This design was run with a modified .lib file in place of the original IHP SG13G2 PDK's. Gate delays, capacitances and power were changed (see the excerpt below), so these are not the results of the original IHP SG13G2. The PDK's .lef, .gds and wire RC files are unchanged.

**src/rtl/mod_const_mul_seq.sv**
```systemverilog
// Digit-serial (CONST * x) mod MODULUS: one DIGIT_W-bit digit per clock, LSB digit first, via an elaboration-time residue ROM.
// Optional MOD_EARLY_EXIT_EN: finish as soon as the remaining upper digits are all zero.
module mod_const_mul_seq #(
    parameter int MODULUS = 107,
    parameter int CONST   = 37,
    parameter int IN_W    = 18,
    parameter int DIGIT_W = 6
) (
    input  logic                        clk,
    input  logic                        rst,
    input  logic                        in_valid,
    output logic                        in_ready,
    input  logic [IN_W-1:0]             in_data,
    output logic                        out_valid,
    input  logic                        out_ready,
    output logic [$clog2(MODULUS)-1:0]  out_data,
    output logic                        busy
);

    localparam int MW    = $clog2(MODULUS);
    localparam int NDIG  = (IN_W + DIGIT_W - 1) / DIGIT_W;
    localparam int OPW   = NDIG * DIGIT_W;
    localparam int NENT  = 2 ** DIGIT_W;
    localparam int IDX_W = (NDIG > 1) ? $clog2(NDIG) : 1;
    localparam int ROM_W = NDIG * NENT * MW;

    // Entry [i][d] = CONST * d * 2^(DIGIT_W*i) mod M, packed flat at address {i, d}.
    function automatic logic [ROM_W-1:0] build_rom();
        logic [ROM_W-1:0]  r;
        longint unsigned   m;
        longint unsigned   c;
        longint unsigned   w;
        longint unsigned   e;
        r = '0;
        m = longint'(MODULUS);
        c = longint'(CONST) % m;
        w = 64'd1 % m;
        for (int i = 0; i < NDIG; i++) begin
            for (int d = 0; d < NENT; d++) begin
                e = (((c * longint'(d)) % m) * w) % m;
                r[(i*NENT + d)*MW +: MW] = MW'(e);
            end
            for (int b = 0; b < DIGIT_W; b++) begin
                w = (w * 64'd2) % m;
            end
        end
        return r;
    endfunction

    localparam logic [ROM_W-1:0] ROM = build_rom();

    // Modular add of two residues; a single conditional subtract suffices since both are < M.
    function automatic logic [MW-1:0] mod_add(input logic [MW-1:0] a, input logic [MW-1:0] b);
        logic [MW:0] s;
        s = {1'b0, a} + {1'b0, b};
        if (s >= (MW+1)'(MODULUS)) begin
            s = s - (MW+1)'(MODULUS);
        end
        return s[MW-1:0];
    endfunction

    typedef enum logic [1:0] {IDLE, ACCUM, DONE} state_t;

    state_t                    state;
    state_t                    state_nxt;
    logic [OPW-1:0]            op;
    logic [MW-1:0]             acc;
    logic [IDX_W-1:0]          idx;
    logic [DIGIT_W-1:0]        digit;
    logic [IDX_W+DIGIT_W-1:0]  rom_addr;
    logic [MW-1:0]             rom_val;
    logic                      last_step;

    // op is shifted down each step, so the current digit is always its low slice.
    assign digit    = op[DIGIT_W-1:0];
    assign rom_addr = {idx, digit};
    assign rom_val  = ROM[int'(rom_addr)*MW +: MW];

`ifdef MOD_EARLY_EXIT_EN
    assign last_step = (idx == IDX_W'(NDIG-1)) || ((op >> DIGIT_W) == '0);
`else
    assign last_step = (idx == IDX_W'(NDIG-1));
`endif

    always_ff @(posedge clk) begin
        if (rst) begin
            state <= IDLE;
        end else begin
            state <= state_nxt;
        end
    end

    always_comb begin
        state_nxt = state;
        case (state)
            IDLE:    if (in_valid)  state_nxt = ACCUM;
            ACCUM:   if (last_step) state_nxt = DONE;
            DONE:    if (out_ready) state_nxt = IDLE;
            default: state_nxt = IDLE;
        endcase
    end

    always_comb begin
        in_ready  = (state == IDLE);
        out_valid = (state == DONE);
        busy      = (state != IDLE);
        out_data  = (state == DONE) ? acc : '0;
    end

    // Accumulator and digit index: cleared on reset and on every accepted operand.
    always_ff @(posedge clk) begin
        if (rst) begin
            acc <= '0;
            idx <= '0;
        end else if (state == IDLE && in_valid) begin
            acc <= '0;
            idx <= '0;
        end else if (state == ACCUM) begin
            acc <= mod_add(acc, rom_val);
            idx <= idx + 1'b1;
        end
    end

    always_ff @(posedge clk) begin
        if (state == IDLE && in_valid) begin
            op <= OPW'(in_data);
        end else if (state == ACCUM) begin
            op <= op >> DIGIT_W;
        end
    end

endmodule

```
**config.mk**
```make
export PLATFORM = ihp-sg13g2
export DESIGN_NAME = mod_const_mul_seq
export DESIGN_NICKNAME = d
export VERILOG_FILES = /design/src/rtl/mod_const_mul_seq.sv
export SDC_FILE = /design/constraint.sdc
export NUM_CORES = 1
export LEC_CHECK = 0
export ABC_AREA = 1
export ABC_CLOCK_PERIOD_IN_PS = 4700
export BUFFER_PORTS_ARGS = -buffer_cell sg13g2_buf_2
export CAP_MARGIN = 20
export CORE_MARGIN = 24
export CORE_UTILIZATION = 50
export CTS_CLUSTER_SIZE = 6
export DETAILED_ROUTE_END_ITERATION = 7
export LIB_FILES = /design/modified/sg13g2_stdcell_typ_1p20V_25C.lib
export MAX_ROUTING_LAYER = Metal4
export PLACE_DENSITY = 0.76
export SLEW_MARGIN = 25
export SYNTH_ARGS = -nofsm -noshare
export SYNTH_HDL_FRONTEND = slang
export SYNTH_SLANG_ARGS = --single-unit
```
**constraint.sdc**
```tcl
create_clock -name clk -period 4.7 [get_ports clk]
set_input_delay 0.94 -clock clk [delete_from_list [all_inputs] [get_ports clk]]
set_output_delay 0.94 -clock clk [all_outputs]
set_load 0.02 [all_outputs]
```
**ihp-sg13g2_excerpts/config.mk**
```make
# From ihp-sg13g2/config.mk (excerpt)
# A value set with ?= is a default, which the design's own settings replace.
export DONT_USE_CELLS += \
sg13g2_lgcp_1 \
sg13g2_sighold \
sg13g2_slgcp_1 \
sg13g2_dfrbp_2
export IO_PLACER_V ?= Metal2
export IO_PLACER_H ?= Metal3
export MIN_ROUTING_LAYER    ?= Metal2
export MAX_ROUTING_LAYER    ?= Metal5
```
**ihp-sg13g2_excerpts/tech.lef**
```lef
# From ihp-sg13g2/lef/sg13g2_tech.lef (excerpt)
LAYER Metal1
  TYPE ROUTING ;
  DIRECTION HORIZONTAL ;
  PITCH 0.42 ;
  WIDTH 0.16 ;
END Metal1
LAYER Metal2
  TYPE ROUTING ;
  DIRECTION VERTICAL ;
  PITCH 0.48 ;
  WIDTH 0.20 ;
END Metal2
LAYER Metal3
  TYPE ROUTING ;
  DIRECTION HORIZONTAL ;
  PITCH 0.42 ;
  WIDTH 0.20 ;
END Metal3
LAYER Metal4
  TYPE ROUTING ;
  DIRECTION VERTICAL ;
  PITCH 0.48 ;
  WIDTH 0.20 ;
END Metal4
LAYER Metal5
  TYPE ROUTING ;
  DIRECTION HORIZONTAL ;
  PITCH 0.42 ;
  WIDTH 0.20 ;
END Metal5
# From ihp-sg13g2/lef/sg13g2_stdcell.lef (excerpt)
SITE CoreSite
  CLASS CORE ;
  SIZE 0.48 BY 3.78 ;
END CoreSite
```
**ihp-sg13g2_excerpts/setRC.tcl**
```tcl
# From ihp-sg13g2/setRC.tcl (excerpt)
# kohm/um and pF/um, for estimates until the routed wires are extracted.
set_layer_rc -layer Metal2 -resistance 2.53519E-03 -capacitance 1.69121E-04
set_layer_rc -layer Metal3 -resistance 1.54329E-03 -capacitance 1.82832E-04
set_layer_rc -layer Metal4 -resistance 6.31424E-04 -capacitance 1.66454E-04
set_layer_rc -layer Metal5 -resistance 6.84051E-04 -capacitance 8.57431E-05
set_wire_rc -signal -resistance 2.07259E-03 -capacitance 1.73072E-04
set_wire_rc -clock -resistance 2.48603E-03 -capacitance 1.44812E-04
```
**ihp-sg13g2_excerpts/modified/cells.lib**
```liberty
/* modified .lib (not the original values) */
/* Excerpt of the modified library that the flow read. Cells: for some kinds of gate, the type with
   the most instances after synthesis (run 1). Some cells of the worst setup path after layout (run
   1) are included. Some of that path's arcs have their delay table, with only the index points near
   the path's slews and loads. Of an arc's conditions, only those that set its delay on the path are
   kept. Further tables are examples, with their first few index points only. Everything else is
   left out. */
/* /design/modified/sg13g2_stdcell_typ_1p20V_25C.lib (modified) */
library (sg13g2_stdcell_typ_1p20V_25C) {
  delay_model : table_lookup;
  capacitive_load_unit (1,pf);
  leakage_power_unit : "1pW";
  time_unit : "1ns";
  voltage_unit : "1V";
  nom_voltage : 1.2;
  power_lut_template (POWER_7x7ds1) {
    variable_1 : input_transition_time;
    variable_2 : total_output_net_capacitance;
  }
  lu_table_template (TIMING_DELAY_7x7ds1) {
    variable_1 : input_net_transition;
    variable_2 : total_output_net_capacitance;
  }
  power_lut_template (passive_POWER_7x1ds1) {
    variable_1 : input_transition_time;
  }
  cell (sg13g2_a21oi_1) {
    area : 9.072;
    cell_leakage_power : 87.0025;
    pin (Y) {
      direction : "output";
      function : "!((A1*A2)+B1)";
      max_capacitance : 0.3;
      timing () {
        related_pin : "A1";
        timing_sense : negative_unate;
        timing_type : combinational;
        cell_rise (TIMING_DELAY_7x7ds1) {
          index_1 ("0.0186, 0.0966, 0.174");
          index_2 ("0.001, 0.0234");
          values ( \
            "0.0863148, 0.328814", \
            "0.133672, 0.388538", \
            "0.159595, 0.438752" \
          );
        }
      }
    }
    pin (A1) {
      direction : "input";
      capacitance : 0.00289336;
      rise_capacitance : 0.00286648;
      fall_capacitance : 0.00292024;
    }
    pin (A2) {
      direction : "input";
      capacitance : 0.00292751;
      rise_capacitance : 0.00297199;
      fall_capacitance : 0.00288303;
    }
    pin (B1) {
      direction : "input";
      capacitance : 0.00276316;
      rise_capacitance : 0.00283085;
      fall_capacitance : 0.00269548;
    }
  }
  cell (sg13g2_and2_1) {
    area : 9.072;
    cell_leakage_power : 60.5484;
    pin (X) {
      direction : "output";
      function : "(A*B)";
      max_capacitance : 0.3;
      timing () {
        related_pin : "A";
        timing_sense : positive_unate;
        timing_type : combinational;
        cell_rise (TIMING_DELAY_7x7ds1) {
          index_1 ("0.0186, 0.0966, 0.174");
          index_2 ("0.001, 0.0234");
          values ( \
            "0.0901646, 0.183712", \
            "0.133943, 0.228813", \
            "0.162671, 0.258665" \
          );
        }
      }
    }
    pin (A) {
      direction : "input";
      capacitance : 0.00211032;
      rise_capacitance : 0.00211183;
      fall_capacitance : 0.00210881;
    }
    pin (B) {
      direction : "input";
      capacitance : 0.00210498;
      rise_capacitance : 0.00214928;
      fall_capacitance : 0.00206067;
    }
  }
  cell (sg13g2_buf_1) {
    area : 7.2576;
    cell_leakage_power : 58.468;
    pin (X) {
      direction : "output";
      function : "A";
      max_capacitance : 0.3;
      timing () {
        related_pin : "A";
        timing_sense : positive_unate;
        timing_type : combinational;
        cell_rise (TIMING_DELAY_7x7ds1) {
          index_1 ("0.0966, 0.174, 0.3294");
          index_2 ("0.001, 0.0234, 0.039");
          values ( \
            "0.139397, 0.250703, 0.32403", \
            "0.174364, 0.286909, 0.360096", \
            "0.223285, 0.340543, 0.413592" \
          );
        }
      }
    }
    pin (A) {
      direction : "input";
      capacitance : 0.00278397;
      rise_capacitance : 0.00282006;
      fall_capacitance : 0.00274788;
    }
  }
  cell (sg13g2_dfrbpq_1) {
    area : 48.9888;
    cell_leakage_power : 321.625;
    pin (Q) {
      direction : "output";
      function : "IQ";
      max_capacitance : 0.3;
      timing () {
        related_pin : "CLK";
        timing_sense : non_unate;
        timing_type : rising_edge;
        cell_fall (TIMING_DELAY_7x7ds1) {
          index_1 ("0.0186, 0.0966, 0.174");
          index_2 ("0.0234, 0.039");
          values ( \
            "0.30113, 0.350973", \
            "0.355468, 0.405508", \
            "0.391834, 0.441819" \
          );
        }
      }
    }
    pin (CLK) {
      direction : "input";
      capacitance : 0.00232653;
      rise_capacitance : 0.00249425;
      fall_capacitance : 0.00213085;
      internal_power () {
        rise_power (passive_POWER_7x1ds1) {
          index_1 ("0.0186, 0.0966");
          values ( \
            "0.0114887, 0.0110869" \
          );
        }
      }
    }
    pin (D) {
      direction : "input";
      capacitance : 0.00119248;
      rise_capacitance : 0.00118401;
      fall_capacitance : 0.00120096;
    }
    pin (RESET_B) {
      direction : "input";
      capacitance : 0.00427279;
      rise_capacitance : 0.00428114;
      fall_capacitance : 0.00426584;
    }
    ff (IQ,IQN) {
      clear : "RESET_B'";
      clocked_on : "CLK";
      next_state : "D";
    }
  }
  cell (sg13g2_inv_1) {
    area : 5.4432;
    cell_leakage_power : 42.2121;
    pin (Y) {
      direction : "output";
      function : "!(A)";
      max_capacitance : 0.3;
    }
    pin (A) {
      direction : "input";
      capacitance : 0.00237998;
      rise_capacitance : 0.00242294;
      fall_capacitance : 0.00233704;
    }
  }
  cell (sg13g2_inv_4) {
    area : 10.8864;
    pin (Y) {
      direction : "output";
      function : "!(A)";
      max_capacitance : 1.2;
      timing () {
        related_pin : "A";
        timing_sense : negative_unate;
        timing_type : combinational;
        cell_fall (TIMING_DELAY_7x7ds1) {
          index_1 ("0.0186, 0.0966");
          index_2 ("0.001, 0.0936");
          values ( \
            "0.0242343, 0.10745", \
            "0.0476506, 0.175339" \
          );
        }
      }
    }
    pin (A) {
      direction : "input";
      capacitance : 0.00931351;
      rise_capacitance : 0.00948051;
      fall_capacitance : 0.00914643;
    }
  }
  cell (sg13g2_nand2_1) {
    area : 7.2576;
    cell_leakage_power : 42.2477;
    pin (Y) {
      direction : "output";
      function : "!(A*B)";
      max_capacitance : 0.3;
      internal_power () {
        related_pin : "B";
        rise_power (POWER_7x7ds1) {
          index_1 ("0.0186, 0.0966");
          index_2 ("0.001, 0.0234");
          values ( \
            "0.00195651, 0.00210449", \
            "0.0018035, 0.00196796" \
          );
        }
      }
    }
    pin (A) {
      direction : "input";
      capacitance : 0.00343426;
      rise_capacitance : 0.00348389;
      fall_capacitance : 0.00338462;
    }
    pin (B) {
      direction : "input";
      capacitance : 0.00354396;
      rise_capacitance : 0.00368428;
      fall_capacitance : 0.00340364;
    }
  }
  cell (sg13g2_nand2_2) {
    area : 10.8864;
    pin (Y) {
      direction : "output";
      function : "!(A*B)";
      max_capacitance : 0.6;
      timing () {
        related_pin : "A";
        timing_sense : negative_unate;
        timing_type : combinational;
        cell_fall (TIMING_DELAY_7x7ds1) {
          index_1 ("0.0186, 0.0966, 0.174, 0.3294");
          index_2 ("0.001, 0.0468, 0.078");
          values ( \
            "0.0394178, 0.182452, 0.276879", \
            "0.0691032, 0.241237, 0.336811", \
            "0.0858523, 0.292297, 0.393735", \
            "0.108396, 0.372632, 0.491213" \
          );
        }
      }
    }
    pin (A) {
      direction : "input";
      capacitance : 0.00665403;
      rise_capacitance : 0.00676422;
      fall_capacitance : 0.00654385;
    }
    pin (B) {
      direction : "input";
      capacitance : 0.00679862;
      rise_capacitance : 0.00708325;
      fall_capacitance : 0.006514;
    }
  }
  cell (sg13g2_nor2_1) {
    area : 7.2576;
    cell_leakage_power : 37.3156;
    pin (Y) {
      direction : "output";
      function : "!(A+B)";
      max_capacitance : 0.3;
    }
    pin (A) {
      direction : "input";
      capacitance : 0.00261498;
      rise_capacitance : 0.00259047;
      fall_capacitance : 0.00263949;
    }
    pin (B) {
      direction : "input";
      capacitance : 0.00251039;
      rise_capacitance : 0.00257378;
      fall_capacitance : 0.00244699;
    }
  }
  cell (sg13g2_nor2_2) {
    area : 10.8864;
    pin (Y) {
      direction : "output";
      function : "!(A+B)";
      max_capacitance : 0.3;
      timing () {
        related_pin : "B";
        timing_sense : negative_unate;
        timing_type : combinational;
        cell_rise (TIMING_DELAY_7x7ds1) {
          index_1 ("0.0186, 0.0966");
          index_2 ("0.001, 0.0234");
          values ( \
            "0.0496974, 0.158908", \
            "0.0825358, 0.213187" \
          );
        }
      }
    }
    pin (A) {
      direction : "input";
      capacitance : 0.00499086;
      rise_capacitance : 0.00495154;
      fall_capacitance : 0.00503017;
    }
    pin (B) {
      direction : "input";
      capacitance : 0.00481972;
      rise_capacitance : 0.00494596;
      fall_capacitance : 0.00469346;
    }
  }
  cell (sg13g2_o21ai_1) {
    area : 9.072;
    cell_leakage_power : 64.5864;
    pin (Y) {
      direction : "output";
      function : "!((A1+A2)*B1)";
      max_capacitance : 0.3;
      timing () {
        related_pin : "B1";
        timing_sense : negative_unate;
        timing_type : combinational;
        when : "(!A1 * A2)";
        cell_fall (TIMING_DELAY_7x7ds1) {
          index_1 ("0.0966, 0.174, 0.3294, 0.6408");
          index_2 ("0.001, 0.0234, 0.039");
          values ( \
            "0.0785176, 0.252305, 0.352108", \
            "0.0954054, 0.303947, 0.41052", \
            "0.117012, 0.38358, 0.508381", \
            "0.14488, 0.498437, 0.657111" \
          );
        }
      }
      internal_power () {
        related_pin : "B1";
        rise_power (POWER_7x7ds1) {
          index_1 ("0.0186, 0.0966, 0.174");
          index_2 ("0.001, 0.0234");
          values ( \
            "0.00176066, 0.00229458", \
            "0.00160122, 0.0020492", \
            "0.00175537, 0.00189881" \
          );
        }
      }
    }
    pin (A1) {
      direction : "input";
      capacitance : 0.00333783;
      rise_capacitance : 0.00342954;
      fall_capacitance : 0.00324613;
    }
    pin (A2) {
      direction : "input";
      capacitance : 0.00330719;
      rise_capacitance : 0.00349226;
      fall_capacitance : 0.00312212;
    }
    pin (B1) {
      direction : "input";
      capacitance : 0.00317753;
      rise_capacitance : 0.00326662;
      fall_capacitance : 0.00308844;
    }
  }
  cell (sg13g2_tiehi) {
    area : 7.2576;
    cell_leakage_power : 33.0977;
    pin (L_HI) {
      direction : "output";
      function : "1";
    }
  }
  cell (sg13g2_xnor2_1) {
    area : 14.5152;
    cell_leakage_power : 173.343;
    pin (Y) {
      direction : "output";
      function : "!(A^B)";
      max_capacitance : 0.3;
      timing () {
        related_pin : "B";
        timing_sense : non_unate;
        timing_type : combinational;
        cell_rise (TIMING_DELAY_7x7ds1) {
          index_1 ("0.174, 0.3294, 0.6408");
          index_2 ("0.001, 0.0234, 0.039");
          values ( \
            "0.123007, 0.330656, 0.451148", \
            "0.154715, 0.409857, 0.541472", \
            "0.19778, 0.531256, 0.69208" \
          );
        }
      }
    }
    pin (A) {
      direction : "input";
      capacitance : 0.00500339;
      rise_capacitance : 0.00503293;
      fall_capacitance : 0.00497385;
    }
    pin (B) {
      direction : "input";
      capacitance : 0.0045286;
      rise_capacitance : 0.00454755;
      fall_capacitance : 0.00450964;
    }
  }
}
```
(results with the modified .lib)
* After elaboration in Yosys (flattened, before gate mapping)
Index checks and enable logic that the tools add are counted.
** Word-level totals
- Input bits :: 22
- Flip-flop bits (word level) :: 29
- Output and inout bits :: 10
** Operators by class
- Multiply operators :: 1
- $lt $le $gt $ge :: 1
- Muxes and demuxes :: 8
- Reduce and logical (&&, ||, !) cells :: 6
- Equality and inequality tests :: 6
- Add/sub/neg operators :: 3
- Shifts and indexed selects :: 1
** Operators by type and width (count)
- 1344-bit by 12-bit variable part select with 7-bit output, first input constant :: 1
- 18-bit 2-to-1 mux :: 2
- 7-bit 2-to-1 mux :: 2
- 8-bit by 3-bit multiplier with 11-bit output, second input constant :: 1
- 7-bit by 7-bit adder with 8-bit output :: 1
- 8-bit by 7-bit >= comparator with 1-bit output, second input constant :: 1
- 7-bit subtractor, second input constant :: 1
- 2-bit 2-to-1 mux :: 3
- 2-bit one-hot mux with 3 select lines :: 1
- 2-bit equality test, second input constant :: 2
- 2-bit inequality test, second input constant :: 2
- 2-bit nonzero test :: 2
- 3-bit AND reduction :: 1
- 2-bit by 1-bit adder with 2-bit output, second input constant :: 1
- 2-bit by 1-bit equality test with 1-bit output, second input constant :: 1
- 2-bit logical NOT :: 1
- 2-bit by 1-bit inequality test with 1-bit output, second input constant :: 1
- 2-bit OR reduction :: 1
- 1-bit logical AND :: 1

* Logic depth before layout (Yosys ltp)
Gate-level depths: netlist (run 1).
- Word-level depth :: 5
- Gate-level depth with buffers :: 31
- Mapped depth without buffers :: 30

* Worst setup path before layout (run 1)
Ideal clock, no wire load.
- Path kind :: register to register
- Start point :: reg op[0]
- End point :: reg acc[5]
- Clock period less this slack :: 3608 ps
- Stages on the path, launching flop included :: 29
- Library setup time :: 171 ps
- Path buffers :: 1
- Data arrival time :: 3437 ps
- Required time :: 4529 ps
- Slack :: 1092 ps
- Cells stage by stage :: dfrbpq_1 > buf_16 > xor2_1 > nand2_2 > nand2_1 > inv_1 > a21oi_2 > nand2_2 > nand2_2 > nand2_2 > nand2_2 > nand2_2 > nand2_2 > nand2_1 > nand3_1 > nand2_2 > nand2_2 > nand2_2 > nand2_1 > nand2_2 > xnor2_1 > nor2_2 > nand2_2 > nand2_2 > nand2_1 > xnor2_1 > nand2_1 > nand2_2 > inv_2
** Between the ends
- Word-level cells in the longest chain between the ends :: 5
** Ends and longest elaborated chain
- from (decl) :: line 66 : logic [OPW-1:0] op;
- from (signal assigned) :: line 126 : op <= OPW'(in_data);
- from (signal assigned) :: line 128 : op <= op >> DIGIT_W;
- 8-bit by 3-bit multiplier with 11-bit output * :: line 77 : assign rom_val = ROM[int'(rom_addr)*MW +: MW];
- 1344-bit by 12-bit variable part select with 7-bit output * :: line 77
- 7-bit by 7-bit adder with 8-bit output * :: line 55 : s = {1'b0, a} + {1'b0, b};
- 7-bit subtractor or 8-bit by 7-bit >= comparator with 1-bit output (tied branches) :: line 57, 56
- 7-bit 2-to-1 mux * :: line 56 : if (s >= (MW+1)'(MODULUS)) begin
- to (signal assigned) :: line 119 : acc <= mod_add(acc, rom_val);
- to (decl) :: line 67 : logic [MW-1:0] acc;
Every way passes the cells marked *; elsewhere a longest branch is shown, timed or not.
A chain may end at the register's enable or synchronous reset.

* Worst setup path after layout (run 1)
- Start point :: reg op[4]
- End point :: reg acc[5]
The elaborated chain is that of the path after synthesis.

* Cells and area after synthesis (run 1), for the excerpt's cell types
** Instances and area
- nand2_1 :: count 92, area of all instances 667.7 µm²
- inv_1 :: count 53, area of all instances 288.5 µm²
- o21ai_1 :: count 50, area of all instances 453.6 µm²
- nor2_1 :: count 47, area of all instances 341.1 µm²
- dfrbpq_1 :: count 29, area of all instances 1420.7 µm²
- nand2_2 :: count 27, area of all instances 293.9 µm²
- a21oi_1 :: count 20, area of all instances 181.4 µm²
- xnor2_1 :: count 14, area of all instances 203.2 µm²
- buf_1 :: count 8, area of all instances 58.1 µm²
- nor2_2 :: count 5, area of all instances 54.4 µm²
- inv_4 :: count 3, area of all instances 32.7 µm²
- and2_1 :: count 3, area of all instances 27.2 µm²
- tiehi :: count 1, area of all instances 7.3 µm²
- other types (18) :: count 133, area of all instances 1438.2 µm²
- all cells :: count 485, area of all instances 5468.0 µm²

* Slew, load and delay along the final worst setup path (run 1)
Extracted parasitics: loads include the wires, and delays are computed at the effective capacitance, not at the whole load.
** Start of the path
- Path kind :: register to register
- Clock arrival at the launching flip-flop :: 0.4054 ns
** Arc by arc
- dfrbpq_1 :: arc CLK->Q, edge in and out rise->fall, input wire delay 0.0000 ns, input slew 0.0582 ns, load capacitance 0.0388 pF, cell delay 0.3777 ns
- inv_1 :: arc A->Y, edge in and out fall->rise, input wire delay 0.0005 ns, input slew 0.1785 ns, load capacitance 0.0368 pF, cell delay 0.3068 ns
- buf_1 :: arc A->X, edge in and out rise->rise, input wire delay 0.0004 ns, input slew 0.2603 ns, load capacitance 0.0365 pF, cell delay 0.3779 ns
- o21ai_1 :: arc B1->Y, edge in and out rise->fall, input wire delay 0.0002 ns, input slew 0.2604 ns, load capacitance 0.0170 pF, cell delay 0.2797 ns
- o21ai_1 :: arc A1->Y, edge in and out fall->rise, input wire delay 0.0001 ns, input slew 0.2413 ns, load capacitance 0.0055 pF, cell delay 0.2472 ns
- o21ai_1 :: arc B1->Y, edge in and out rise->fall, input wire delay 0.0000 ns, input slew 0.1682 ns, load capacitance 0.0117 pF, cell delay 0.1920 ns
- nand2_1 :: arc A->Y, edge in and out fall->rise, input wire delay 0.0002 ns, input slew 0.1759 ns, load capacitance 0.0070 pF, cell delay 0.1189 ns
- nand3_1 :: arc A->Y, edge in and out rise->fall, input wire delay 0.0001 ns, input slew 0.0999 ns, load capacitance 0.0118 pF, cell delay 0.2012 ns
- xnor2_1 :: arc B->Y, edge in and out fall->rise, input wire delay 0.0002 ns, input slew 0.1780 ns, load capacitance 0.0074 pF, cell delay 0.1839 ns
- nand3_1 :: arc B->Y, edge in and out rise->fall, input wire delay 0.0000 ns, input slew 0.1513 ns, load capacitance 0.0114 pF, cell delay 0.2311 ns
- nand2_2 :: arc A->Y, edge in and out fall->rise, input wire delay 0.0001 ns, input slew 0.1778 ns, load capacitance 0.0132 pF, cell delay 0.1124 ns
- xor2_1 :: arc B->X, edge in and out rise->rise, input wire delay 0.0001 ns, input slew 0.0886 ns, load capacitance 0.0135 pF, cell delay 0.2320 ns
- nand2_1 :: arc B->Y, edge in and out rise->fall, input wire delay 0.0001 ns, input slew 0.2032 ns, load capacitance 0.0135 pF, cell delay 0.2118 ns
- nand2b_2 :: arc B->Y, edge in and out fall->rise, input wire delay 0.0002 ns, input slew 0.1533 ns, load capacitance 0.0171 pF, cell delay 0.1182 ns
- inv_4 :: arc A->Y, edge in and out rise->fall, input wire delay 0.0002 ns, input slew 0.0938 ns, load capacitance 0.0104 pF, cell delay 0.0596 ns
- nor2_2 :: arc B->Y, edge in and out fall->rise, input wire delay 0.0001 ns, input slew 0.0390 ns, load capacitance 0.0117 pF, cell delay 0.1129 ns
- nand2_2 :: arc B->Y, edge in and out rise->fall, input wire delay 0.0001 ns, input slew 0.1233 ns, load capacitance 0.0171 pF, cell delay 0.1475 ns
- nand2_2 :: arc A->Y, edge in and out fall->rise, input wire delay 0.0001 ns, input slew 0.1190 ns, load capacitance 0.0316 pF, cell delay 0.1511 ns
- nand2_1 :: arc A->Y, edge in and out rise->fall, input wire delay 0.0004 ns, input slew 0.1284 ns, load capacitance 0.0060 pF, cell delay 0.1214 ns
- xnor2_1 :: arc B->Y, edge in and out fall->fall, input wire delay 0.0000 ns, input slew 0.0888 ns, load capacitance 0.0052 pF, cell delay 0.1560 ns
- nand2_1 :: arc A->Y, edge in and out fall->rise, input wire delay 0.0000 ns, input slew 0.0896 ns, load capacitance 0.0090 pF, cell delay 0.1016 ns
- nand2_2 :: arc A->Y, edge in and out rise->fall, input wire delay 0.0001 ns, input slew 0.1113 ns, load capacitance 0.0054 pF, cell delay 0.0897 ns
- inv_2 :: arc A->Y, edge in and out fall->rise, input wire delay 0.0000 ns, input slew 0.0729 ns, load capacitance 0.0018 pF, cell delay 0.0451 ns
** At the end point
- Data arrival time :: 4.5846 ns
- Required time :: 4.9532 ns
- Slack :: 0.3686 ns

(results with the modified .lib)
==> results.json, run 1 <==
{
  "outcome": "finished clean",
  "cellPowerDensity_nw_per_um2": 209.9,
  "gp_congestion": 0.6408,
  "crit_family": "simple AND/OR/NAND/NOR gates",
  "num_vias": 3484,
  "firstDrtPassIters": 5,
  "worstHoldEndpoint": "op[15]$_SDFFCE_PN0P_",
  "cts_sinks": 29,
  "dp_hpwl_um": 9906,
  "drv_fanout": 0,
  "htreeDepth": 3,
  "path_class": "reg2reg",
  "layout_commonest_cell": "nand2_1",
  "synthMuxAreaShare_pct": 0,
  "pre_cts_ws_ps": 281.4,
  "setup_ws_ps": 368.6,
  "syn_avg_cell_area_um2": 11.28,
  "hold_viol": 0,
  "irDropWorstVdd_mv": 2.896,
  "synth_xor_area_share_pct": 4.778,
  "pwr-share-comb_pct": 57.0,
  "drcViolationCount": 0,
  "n_antenna_cell": 0,
  "grt_pass1_vias": 3380,
  "nets": 590,
  "setup_viol": 0,
  "clk_pin_slew_worst_paths_ps": 60,
  "die_h_um": 152.6,
  "max_stage_delay_ps": 380,
  "max_slew_margin_pct": 78.64,
  "synth_compound_area_share_pct": 17.77,
  "drive_gt1_share_pct": 16.34,
  "antenna_found_initial": 0,
  "ys_seq_elements": 29,
  "min_path_type": "reg2reg",
  "ctsLongestPathBuffers": 2,
  "start_util_pct": 51.44,
  "cts_tree": "built",
  "synth_comb_area_leader": "simple AND/OR/NAND/NOR gates",
  "synth_largest_area_cell": "dfrbpq_1",
  "fmax_mhz": 230.9,
  "cts-root-buf": "buf_4",
  "routed_wl_um": 12270,
  "r2r_setup_slack_ps": 370,
  "nWellTaps": 0,
  "drtAntennaViolNets": 0,
  "holdWs_ps": 457.9,
  "finalCriticalPeriod_ps": 4331,
  "cts_buffers": 9,
  "p_switching_uw": 572.8,
  "cp_num_buf_inv": 4,
  "cts_hold_buffers": 0,
  "tightestPinTransition_ps": 535.5,
  "slew_viol_final": 0,
  "die_x_um": 152.6,
  "ys.flop_type": "dfrbpq_1",
  "post-route-period-util_pct": 92.16,
  "numPortBuffers": 31,
  "r2r_start": "op[4]$_DFFE_PP_",
  "reg2reg_to": "acc[5]$_SDFFE_PP0P_",
  "synth_top_cells_by_area": "dfrbpq_1 26%, nand2_1 12%, o21ai_1 8.3%",
  "core.rowCount": 27,
  "insertion_delay_ps": 420,
  "path_cells": "inv_1 -> buf_1 -> o21ai_1 -> o21ai_1 -> o21ai_1 -> nand2_1 -> nand3_1 -> xnor2_1 -> nand3_1 -> nand2_2 -> xor2_1 -> nand2_1 -> nand2b_2 -> inv_4 -> nor2_2 -> nand2_2 -> nand2_2 -> nand2_1 -> xnor2_1 -> nand2_1 -> nand2_2 -> inv_2",
  "end_kind": "flop",
  "grt_setup_unrepaired": "no",
  "core-area_um2": 10630,
  "pin_count": 32,
  "min_path_cells": 2,
  "p_seq_share_pct": 33.9,
  "grt_max_degree": 9,
  "synthCells": 485,
  "vias_per_cell": 6.123,
  "most-common-layout-cells": "90 x nand2_1, 56 x inv_1, 50 x o21ai_1, 47 x nor2_1, 46 x nand3_1",
  "synth_top_area_share_pct": 25.98,
  "netlist-cell-type-count": 31,
  "start_kind": "flop",
  "tns_ps": 0,
  "wire_per_inst_um": 21.57,
  "p_sw_share_pct": 44.79,
  "grt_pass1_wl_um": 19840,
  "cpMaxStageDelayCell": "dfrbpq_1",
  "clkPwrFrac_pct": 9.1,
  "arrival_ps": 4580,
  "min_from": "op[15]$_SDFFCE_PN0P_",
  "drt_iter0_drc": 286,
  "cap_violations": 0,
  "p_leak_uw": 0.1767,
  "dieArea_um2": 23280,
  "path_max_fanout": 8,
  "yosysWarnings": 1,
  "area_growth_pct": 11.41,
  "p_int_uw": 705.8,
  "reg2reg_depth": 22,
  "syn_area_um2": 5469,
  "fin_skew_ps": 10.32,
  "overflow": 0,
  "grt_use_total_pct": 9.894,
  "synth-seq-area-share_pct": 25.98,
  "p_total_uw": 1279,
  "crit_required_ps": 4950,
  "synth-simple-area-share_pct": 39.59
}
metrics by stage:
stage,utilization [%],instance area (um2),instances
after floorplan,-,5672,513
after global placement,55.32,5880,552
after detailed placement,55.32,5880,552
after CTS,56.70,6027,564
after global routing,57.31,6093,569
final,57.31,6093,569
synth_stat cells (all sizes together), types with 10 or more instances:
| cell type | n |
|---|---|
| buf | 22 |
| xnor2 | 14 |
| nor2 | 52 |
| nand2b | 12 |
| nand3 | 46 |
| dfrbpq | 29 |
| nor3 | 10 |
| inv | 60 |
| nand2 | 119 |
| o21ai | 50 |
| a21oi | 21 |
| a22oi | 16 |
timing repair:
item | CTS | global route
setup buffers | 0 | 5
endpoints found under the hold margin | 0 | 0
gates resized for setup | 0 | 10
setup endpoints to repair | 0 | 6
tightest hold or removal path: stages (launching register included):
cell      delay (ps)
dfrbpq_1         270
nand2_1           70
o21ai_1           70
power groups by stage:
stage | combinational (uW) | clock, uW | sequential, uW
after floorplan | 571 | 0 | 425
after global placement | 687 | 0 | 435
after detailed placement | 694 | 0 | 437
after CTS | 699 | 119 | 431
after global routing | 804 | 130 | 438
final | 729 | 116 | 433
state kept, by name (all words and copies together) (netlist names):
signal and flops:
acc 7, op 18, idx 2, state 2
worst max path at each step:
stage	start	endpoint	slack, ps	cells after the start
after floorplan	op[0]$_DFFE_PP_	acc[5]$_SDFFE_PP0P_	1090	28
after global placement	op[2]$_DFFE_PP_	acc[5]$_SDFFE_PP0P_	420	25
after detailed placement	op[2]$_DFFE_PP_	acc[5]$_SDFFE_PP0P_	280	25
after CTS	op[2]$_DFFE_PP_	acc[5]$_SDFFE_PP0P_	220	24
after global routing	op[3]$_DFFE_PP_	acc[5]$_SDFFE_PP0P_	10	26
final	op[4]$_DFFE_PP_	acc[5]$_SDFFE_PP0P_	370	22
cell families (layout without fill, tap and decap cells):
family / count (synthesis) / in the layout
AO/OA/AOI/OAI: 98 / 98
XOR/XNOR: 18 / 18
other: 1 / 29
buffers and inverters: 82 / 138
flip-flops: 29 / 29
AND/OR/NAND/NOR: 257 / 257
area by class of cell:
cell class | instances | area, um2
inverter | 60 | 350.2
clock inverter | 3 | 16.33
clock buffer | 9 | 130.6
timing repair buffer | 66 | 549.8
fill | 621 | 4538
tie | 29 | 210.5
sequential | 29 | 1424
multi-input combinational | 373 | 3411
layer usage:
layer   vias up  track usage (%)  wire length, um
Metal5        -                -                0
Metal4        0           0.4067             1064
Metal3      218            10.99             5306
Metal2     1526            17.95             5901
Metal1     1740                -                -
(Power assumes the default switching activity.)
==> run 2, diff against run 1 <==
ABC_AREA = unset   (was 1)
PLACE_DENSITY = 0.75   (was 0.76)
(results with the modified .lib)
==> run 2 against run 1 <==
Net effect:
- critical path type unchanged
- non-clock buffer count up 145
- global-route usage up 2.6 points
- largest cell class unchanged
- clock skew down 2.7 ps
- power up 19%
- sequential power down 2%
- the flow now finishes with violations (setup timing)
- fmax down 12%
- wire length up 61%
- core utilization up 6.7 points
==> results.json, run 2 <==
{
  "outcome": "finished with violations",
  "violations": "setup timing",
  "drv_fanout": 0,
  "clk_pin_slew_worst_paths_ps": 70,
  "wire_per_inst_um": 24.21,
  "drive_gt1_share_pct": 17.24,
  "path_class": "reg2reg",
  "fmax_mhz": 203.2,
  "drcViolationCount": 0,
  "synth_top_area_share_pct": 18.85,
  "nWellTaps": 0,
  "irDropWorstVdd_mv": 3.801,
  "ys.flop_type": "dfrbpq_1",
  "hold_viol": 0,
  "pin_count": 32,
  "yosysWarnings": 1,
  "grt_use_total_pct": 12.48,
  "grt_max_degree": 9,
  "synthCells": 634,
  "setup_ws_ps": -221.7,
  "crit_family": "compound AO/OA/AOI/OAI gates",
  "multi_input_area_um2": 5285,
  "tns_ps": -963.3,
  "synth_top_cells_by_area": "dfrbpq_1 19%, o21ai_1 7.9%, nand2_1 7.2%",
  "num_vias": 5529,
  "max_flop_register": "op",
  "syn_area_um2": 7537,
  "slew_viol_final": 0,
  "fin_skew_ps": 7.582,
  "dp_hpwl_um": 15270,
  "cap_violations": 0,
  "tightestPinTransition_ps": 538.3,
  "path_cells": "buf_8 -> buf_16 -> nor3_2 -> nand3_1 -> a21o_1 -> and4_2 -> a221oi_1 -> buf_2 -> buf_1 -> nand3_1 -> a21o_1 -> mux2_1 -> a221oi_1 -> buf_1 -> nor2_2 -> buf_2 -> nor2_2 -> o21ai_1 -> a21o_1 -> a21oi_2",
  "firstDrtPassIters": 5,
  "drtAntennaViolNets": 0,
  "largest_register_ffs": 18,
  "start_util_pct": 52.55,
  "synth_common_cells": "75 x nand2_1, 66 x o21ai_1, 54 x nor2_1",
  "cts_tree": "built",
  "core.rowCount": 31,
  "grt_pass1_wl_um": 31290,
  "timing.critical_path.mode_cell": "a21o_1",
  "insertion_delay_ps": 420,
  "cts-root-buf": "buf_4",
  "area_growth_pct": 21.76,
  "finalCriticalPeriod_ps": 4922,
  "vias_per_cell": 6.759,
  "nets": 839,
  "most-common-layout-cells": "134 x buf_1, 72 x nand2_1, 66 x o21ai_1, 54 x buf_2, 51 x nor2_1",
  "core-area_um2": 14340,
  "antenna_found_initial": 0,
  "start_kind": "flop",
  "arrival_ps": 5130,
  "synth-seq-area-share_pct": 18.85,
  "top_regs": "op (18), acc (7)",
  "die_h_um": 170.8,
  "cts_sinks": 29,
  "n_antenna_cell": 0,
  "p_leak_uw": 0.2190,
  "dieArea_um2": 29160,
  "end_kind": "flop",
  "grt_pass1_vias": 5204,
  "seqCellArea_um2": 1432,
  "overflow": 0,
  "path_max_fanout": 6,
  "synth.most_common_cell": "nand2_1",
  "cp_num_buf_inv": 6,
  "cpMaxStageDelayCell": "a221oi_1",
  "ys_seq_elements": 29,
  "drt_iter0_drc": 493,
  "numPortBuffers": 31,
  "crit_required_ps": 4900,
  "ctsLongestPathBuffers": 2,
  "p_total_uw": 1518,
  "die_x_um": 170.8,
  "setup_viol": 7,
  "layout_commonest_cell": "buf_1",
  "synth_largest_area_cell": "dfrbpq_1",
  "routed_wl_um": 19800,
  "post-route-period-util_pct": 104.7,
  "fillCellCount": 749,
  "syn_avg_cell_area_um2": 11.89,
  "htreeDepth": 3,
  "max_slew_margin_pct": 78.53,
  "cellPowerDensity_nw_per_um2": 165.5,
  "netlist-cell-type-count": 38,
  "min_path_type": "reg2reg",
  "max_stage_delay_ps": 470,
  "grt_setup_unrepaired": "yes",
  "cts_buffers": 9,
  "gp_congestion": 0.7333
}
-- run 2: path summary, 6_finish.rpt --
check	startpoint	to	slack (ps)	cells past startpoint
max	op[3]$_DFFE_PP_	acc[5]$_SDFFE_PP0P_	-220	20
min	op[10]$_DFFE_PP_	op[10]$_DFFE_PP_	450	2
max reg2reg	op[3]$_DFFE_PP_	acc[5]$_SDFFE_PP0P_	-220	20
min reg2reg	op[10]$_DFFE_PP_	op[10]$_DFFE_PP_	450	2
-- run 2: logic make-up after synthesis --
| group | synth area share [%] |
|---|---|
| and+or+nand+nor | 35.66 |
| AOI/OAI and AO/OA | 26.11 |
| buffers and inverters | 12.79 |
| DFF | 18.85 |
| xor gates and xnor gates | 2.889 |
| muxes | 3.612 |
| other | 0.09631 |
-- run 2: repair_timing --
| item | in CTS | in global routing |
|---|---|---|
| setup buffers | 18 | 15 |
| gates resized for setup | 37 | 34 |
| setup endpoints to repair | 7 | 7 |
| pin swaps | 29 | 32 |
| hold buffers | 0 | 0 |
-- run 2: routing by layer --
| layer | GRT usage, % | up-vias | wire [um] |
|---|---|---|---|
| Metal4 | 0.9481 | 0 | 2451 |
| Metal5 | - | - | 0 |
| Metal1 | - | 2598 | - |
| Metal2 | 22.63 | 2470 | 8968 |
| Metal3 | 13.54 | 461 | 8383 |
-- run 2: worst register-to-register path, stage delays in order, from the launching register on --
cell and delay, ps:
dfrbpq_2 330, buf_8 170, buf_16 140, nor3_2 250, nand3_1 180, a21o_1 270, and4_2 170, a221oi_1 470
buf_2 340, buf_1 160, nand3_1 110, a21o_1 310, mux2_1 180, a221oi_1 400, buf_1 290, nor2_2 150
buf_2 190, nor2_2 110, o21ai_1 110, a21o_1 270, a21oi_2 130
-- run 2: final cells by class --
type | instances | share of cell area (%)
multi-input combinational | 516 | 57.59
timing repair buffer | 211 | 21.63
sequential | 29 | 15.60
tie | 29 | 2.293
clock buffer | 9 | 1.423
inverter | 21 | 1.285
clock inverter | 3 | 0.1779
-- run 2: power by group --
group / internal (uW) / switching [uW]
sequential: 393 / 29.7
clock: 58.8 / 63.2
combinational: 388 / 586
-- run 2: through the flow --
stage                     std cells  cell area [um2]  worst slack [ps]  hold WS, ps  utilization, %
after global placement          772             8377             16.73        419.3           58.41
final                           818             9177            -221.7        445.8           63.98
after global routing            818             9177            -478.9        481.3           63.98
after floorplan                 662             7740             208.3        404.7               -
after CTS                       803             8867             1.104        455.0           61.82
after detailed placement        773             8384            -483.2        427.5           58.46
==> run 3, diff against run 2 <==
ABC_CLOCK_PERIOD_IN_PS = 4900   (was 4700)
CORE_MARGIN = 20   (was 24)
clock period = 4.9 ns   (was 4.7 ns; I/O delays follow)
(results with the modified .lib)
==> run 3 against run 2 <==
Net effect:
- the flow still finishes with violations (setup timing)
- register-to-register slack about the same
- largest power group unchanged
- non-clock buffer count decreased by 35
- combinational power decreased by 10%
- die area decreased by 9.1%
- critical endpoint unchanged
==> results.json, run 3 (same netlist as run 2, synthesis figures left out) <==
{
  "ctsLongestPathBuffers": 2,
  "fin_skew_ps": 6.567,
  "drv_fanout": 0,
  "dieArea_um2": 26500,
  "grt_pass1_vias": 4898,
  "end_kind": "flop",
  "setup_ws_ps": -220.0,
  "fmax_mhz": 195.3,
  "reg2reg_to": "acc[5]$_SDFFE_PP0P_",
  "max_flop_register": "op",
  "start_util_pct": 52.55,
  "drive_gt1_share_pct": 16.35,
  "highest_layer": "Metal4",
  "p_leak_uw": 0.2268,
  "cts-root-buf": "buf_4",
  "fillCellCount": 813,
  "wl_metal4_um": 2543,
  "pin_count": 32,
  "p_total_uw": 1392,
  "cts_sinks": 29,
  "n_antenna_cell": 0,
  "cellPowerDensity_nw_per_um2": 159.4,
  "htreeDepth": 3,
  "cts_buffers": 9,
  "layout_commonest_cell": "buf_1",
  "max_slew_margin_pct": 75.41,
  "seqCellArea_um2": 1432,
  "drt_iter0_drc": 547,
  "finalCriticalPeriod_ps": 5120,
  "crit_required_ps": 5110,
  "num_vias": 5397,
  "overflow": 0,
  "core-area_um2": 14340,
  "violations": "setup timing",
  "wire_per_inst_um": 24.77,
  "path_cells": "buf_8 -> nor3_2 -> nand3_1 -> a21o_1 -> and4_2 -> a221oi_1 -> buf_2 -> a221oi_1 -> nor4_2 -> nor2_1 -> a221oi_1 -> buf_2 -> nor2_2 -> buf_2 -> o21ai_1 -> nand3b_1 -> a21o_1 -> a21oi_2",
  "die_h_um": 162.8,
  "dp_hpwl_um": 14630,
  "nets": 804,
  "tightestPinTransition_ps": 616.7,
  "area_growth_pct": 15.84,
  "irDropWorstVdd_mv": 4.025,
  "setup_viol": 7,
  "cts_tree": "built",
  "crit_family": "compound AO/OA/AOI/OAI gates",
  "antenna_found_initial": 0,
  "arrival_ps": 5330,
  "vias_per_cell": 6.893,
  "metal2_length_um": 8729,
  "post-route-period-util_pct": 104.5,
  "nWellTaps": 0,
  "multi_input_area_um2": 5258,
  "max_stage_delay_ps": 540,
  "numPortBuffers": 31,
  "cap_violations": 0,
  "drcViolationCount": 0,
  "path_max_fanout": 8,
  "insertion_delay_ps": 420,
  "drtAntennaViolNets": 0,
  "wl_metal3_um": 8121,
  "r2r_setup_slack_ps": -220,
  "r2r_start": "op[2]$_DFFE_PP_",
  "cpMaxStageDelayCell": "a221oi_1",
  "grt_max_degree": 9,
  "cts_hold_buffers": 0,
  "min_path_type": "reg2reg",
  "routed_wl_um": 19390,
  "firstDrtPassIters": 5,
  "start_kind": "flop",
  "reg2reg_depth": 18,
  "min_path_cells": 2,
  "grt_use_total_pct": 13.10,
  "top_regs": "op (18), acc (7)",
  "stdcell_count": 783,
  "most-common-layout-cells": "111 x buf_1, 72 x nand2_1, 66 x o21ai_1, 53 x nor2_1, 51 x buf_2",
  "gp_congestion": 0.6831,
  "min_from": "op[8]$_DFFE_PP_",
  "grt_setup_unrepaired": "yes",
  "slew_viol_final": 0,
  "largest_register_ffs": 18,
  "grt_pass1_wl_um": 29600,
  "clk_pin_slew_worst_paths_ps": 60,
  "path_class": "reg2reg",
  "die_x_um": 162.8,
  "outcome": "finished with violations",
  "hold_viol": 0,
  "worstHoldEndpoint": "op[8]$_DFFE_PP_",
  "cp_num_buf_inv": 4,
  "placed_area_um2": 8067,
  "postLayoutCellArea_um2": 8731,
  "dp.cells": 735,
  "core.rowCount": 31,
  "holdWs_ps": 450.0
}
-- run 3: worst max-delay path by stage --
stage	start	endpoint	slack (ps)	cells after the start
finish	op[2]$_DFFE_PP_	acc[5]$_SDFFE_PP0P_	-220	18
global route	op[2]$_DFFE_PP_	acc[5]$_SDFFE_PP0P_	-430	18
CTS	op[0]$_DFFE_PP_	acc[5]$_SDFFE_PP0P_	-4	18
detailed placement	op[2]$_DFFE_PP_	acc[5]$_SDFFE_PP0P_	-50	19
global placement	op[4]$_DFFE_PP_	acc[1]$_SDFFE_PP0P_	60	16
floorplan	op[4]$_DFFE_PP_	acc[1]$_SDFFE_PP0P_	410	17
-- run 3: power by group --
group          switching, uW  total (uW)  internal, uW
combinational            542         872           330
sequential              27.7         405           377
clock                   58.0         115          56.4
-- run 3: worst min-delay path: stages, from the launching register on --
cell and delay (ps):
dfrbpq_1 280, nand2_1 60, nand2_1 70
-- run 3: cell type report --
type | instances | share of cell area, %
clock inverter | 3 | 0.1870
multi-input combinational | 516 | 60.22
sequential | 29 | 16.40
tie | 29 | 2.411
timing repair buffer | 176 | 17.89
inverter | 21 | 1.392
clock buffer | 9 | 1.496
-- run 3: metrics by stage --
step	util (%)	setup WS (ps)	setup TNS [ps]
floorplan	-	408.3	0
global placement	56.24	58.81	0
detailed placement	56.24	-50.51	-84.34
CTS	57.53	-4.003	-4.003
global route	60.87	-434.2	-2388
finish	60.87	-220.0	-951.8
-- run 3: metal layers --
layer / global-route usage (%) / vias up
Metal1: - / 2525
Metal2: 24.00 / 2403
Metal3: 14.14 / 469
Metal4: 0.8497 / 0
Metal5: - / -
-- run 3: repair_timing --
| action | 4_1_cts | 5_1_grt |
|---|---|---|
| pin swaps | 4 | 36 |
| setup buffers | 2 | 34 |
| gates resized for setup | 6 | 56 |
| endpoints found under the setup margin | 6 | 7 |
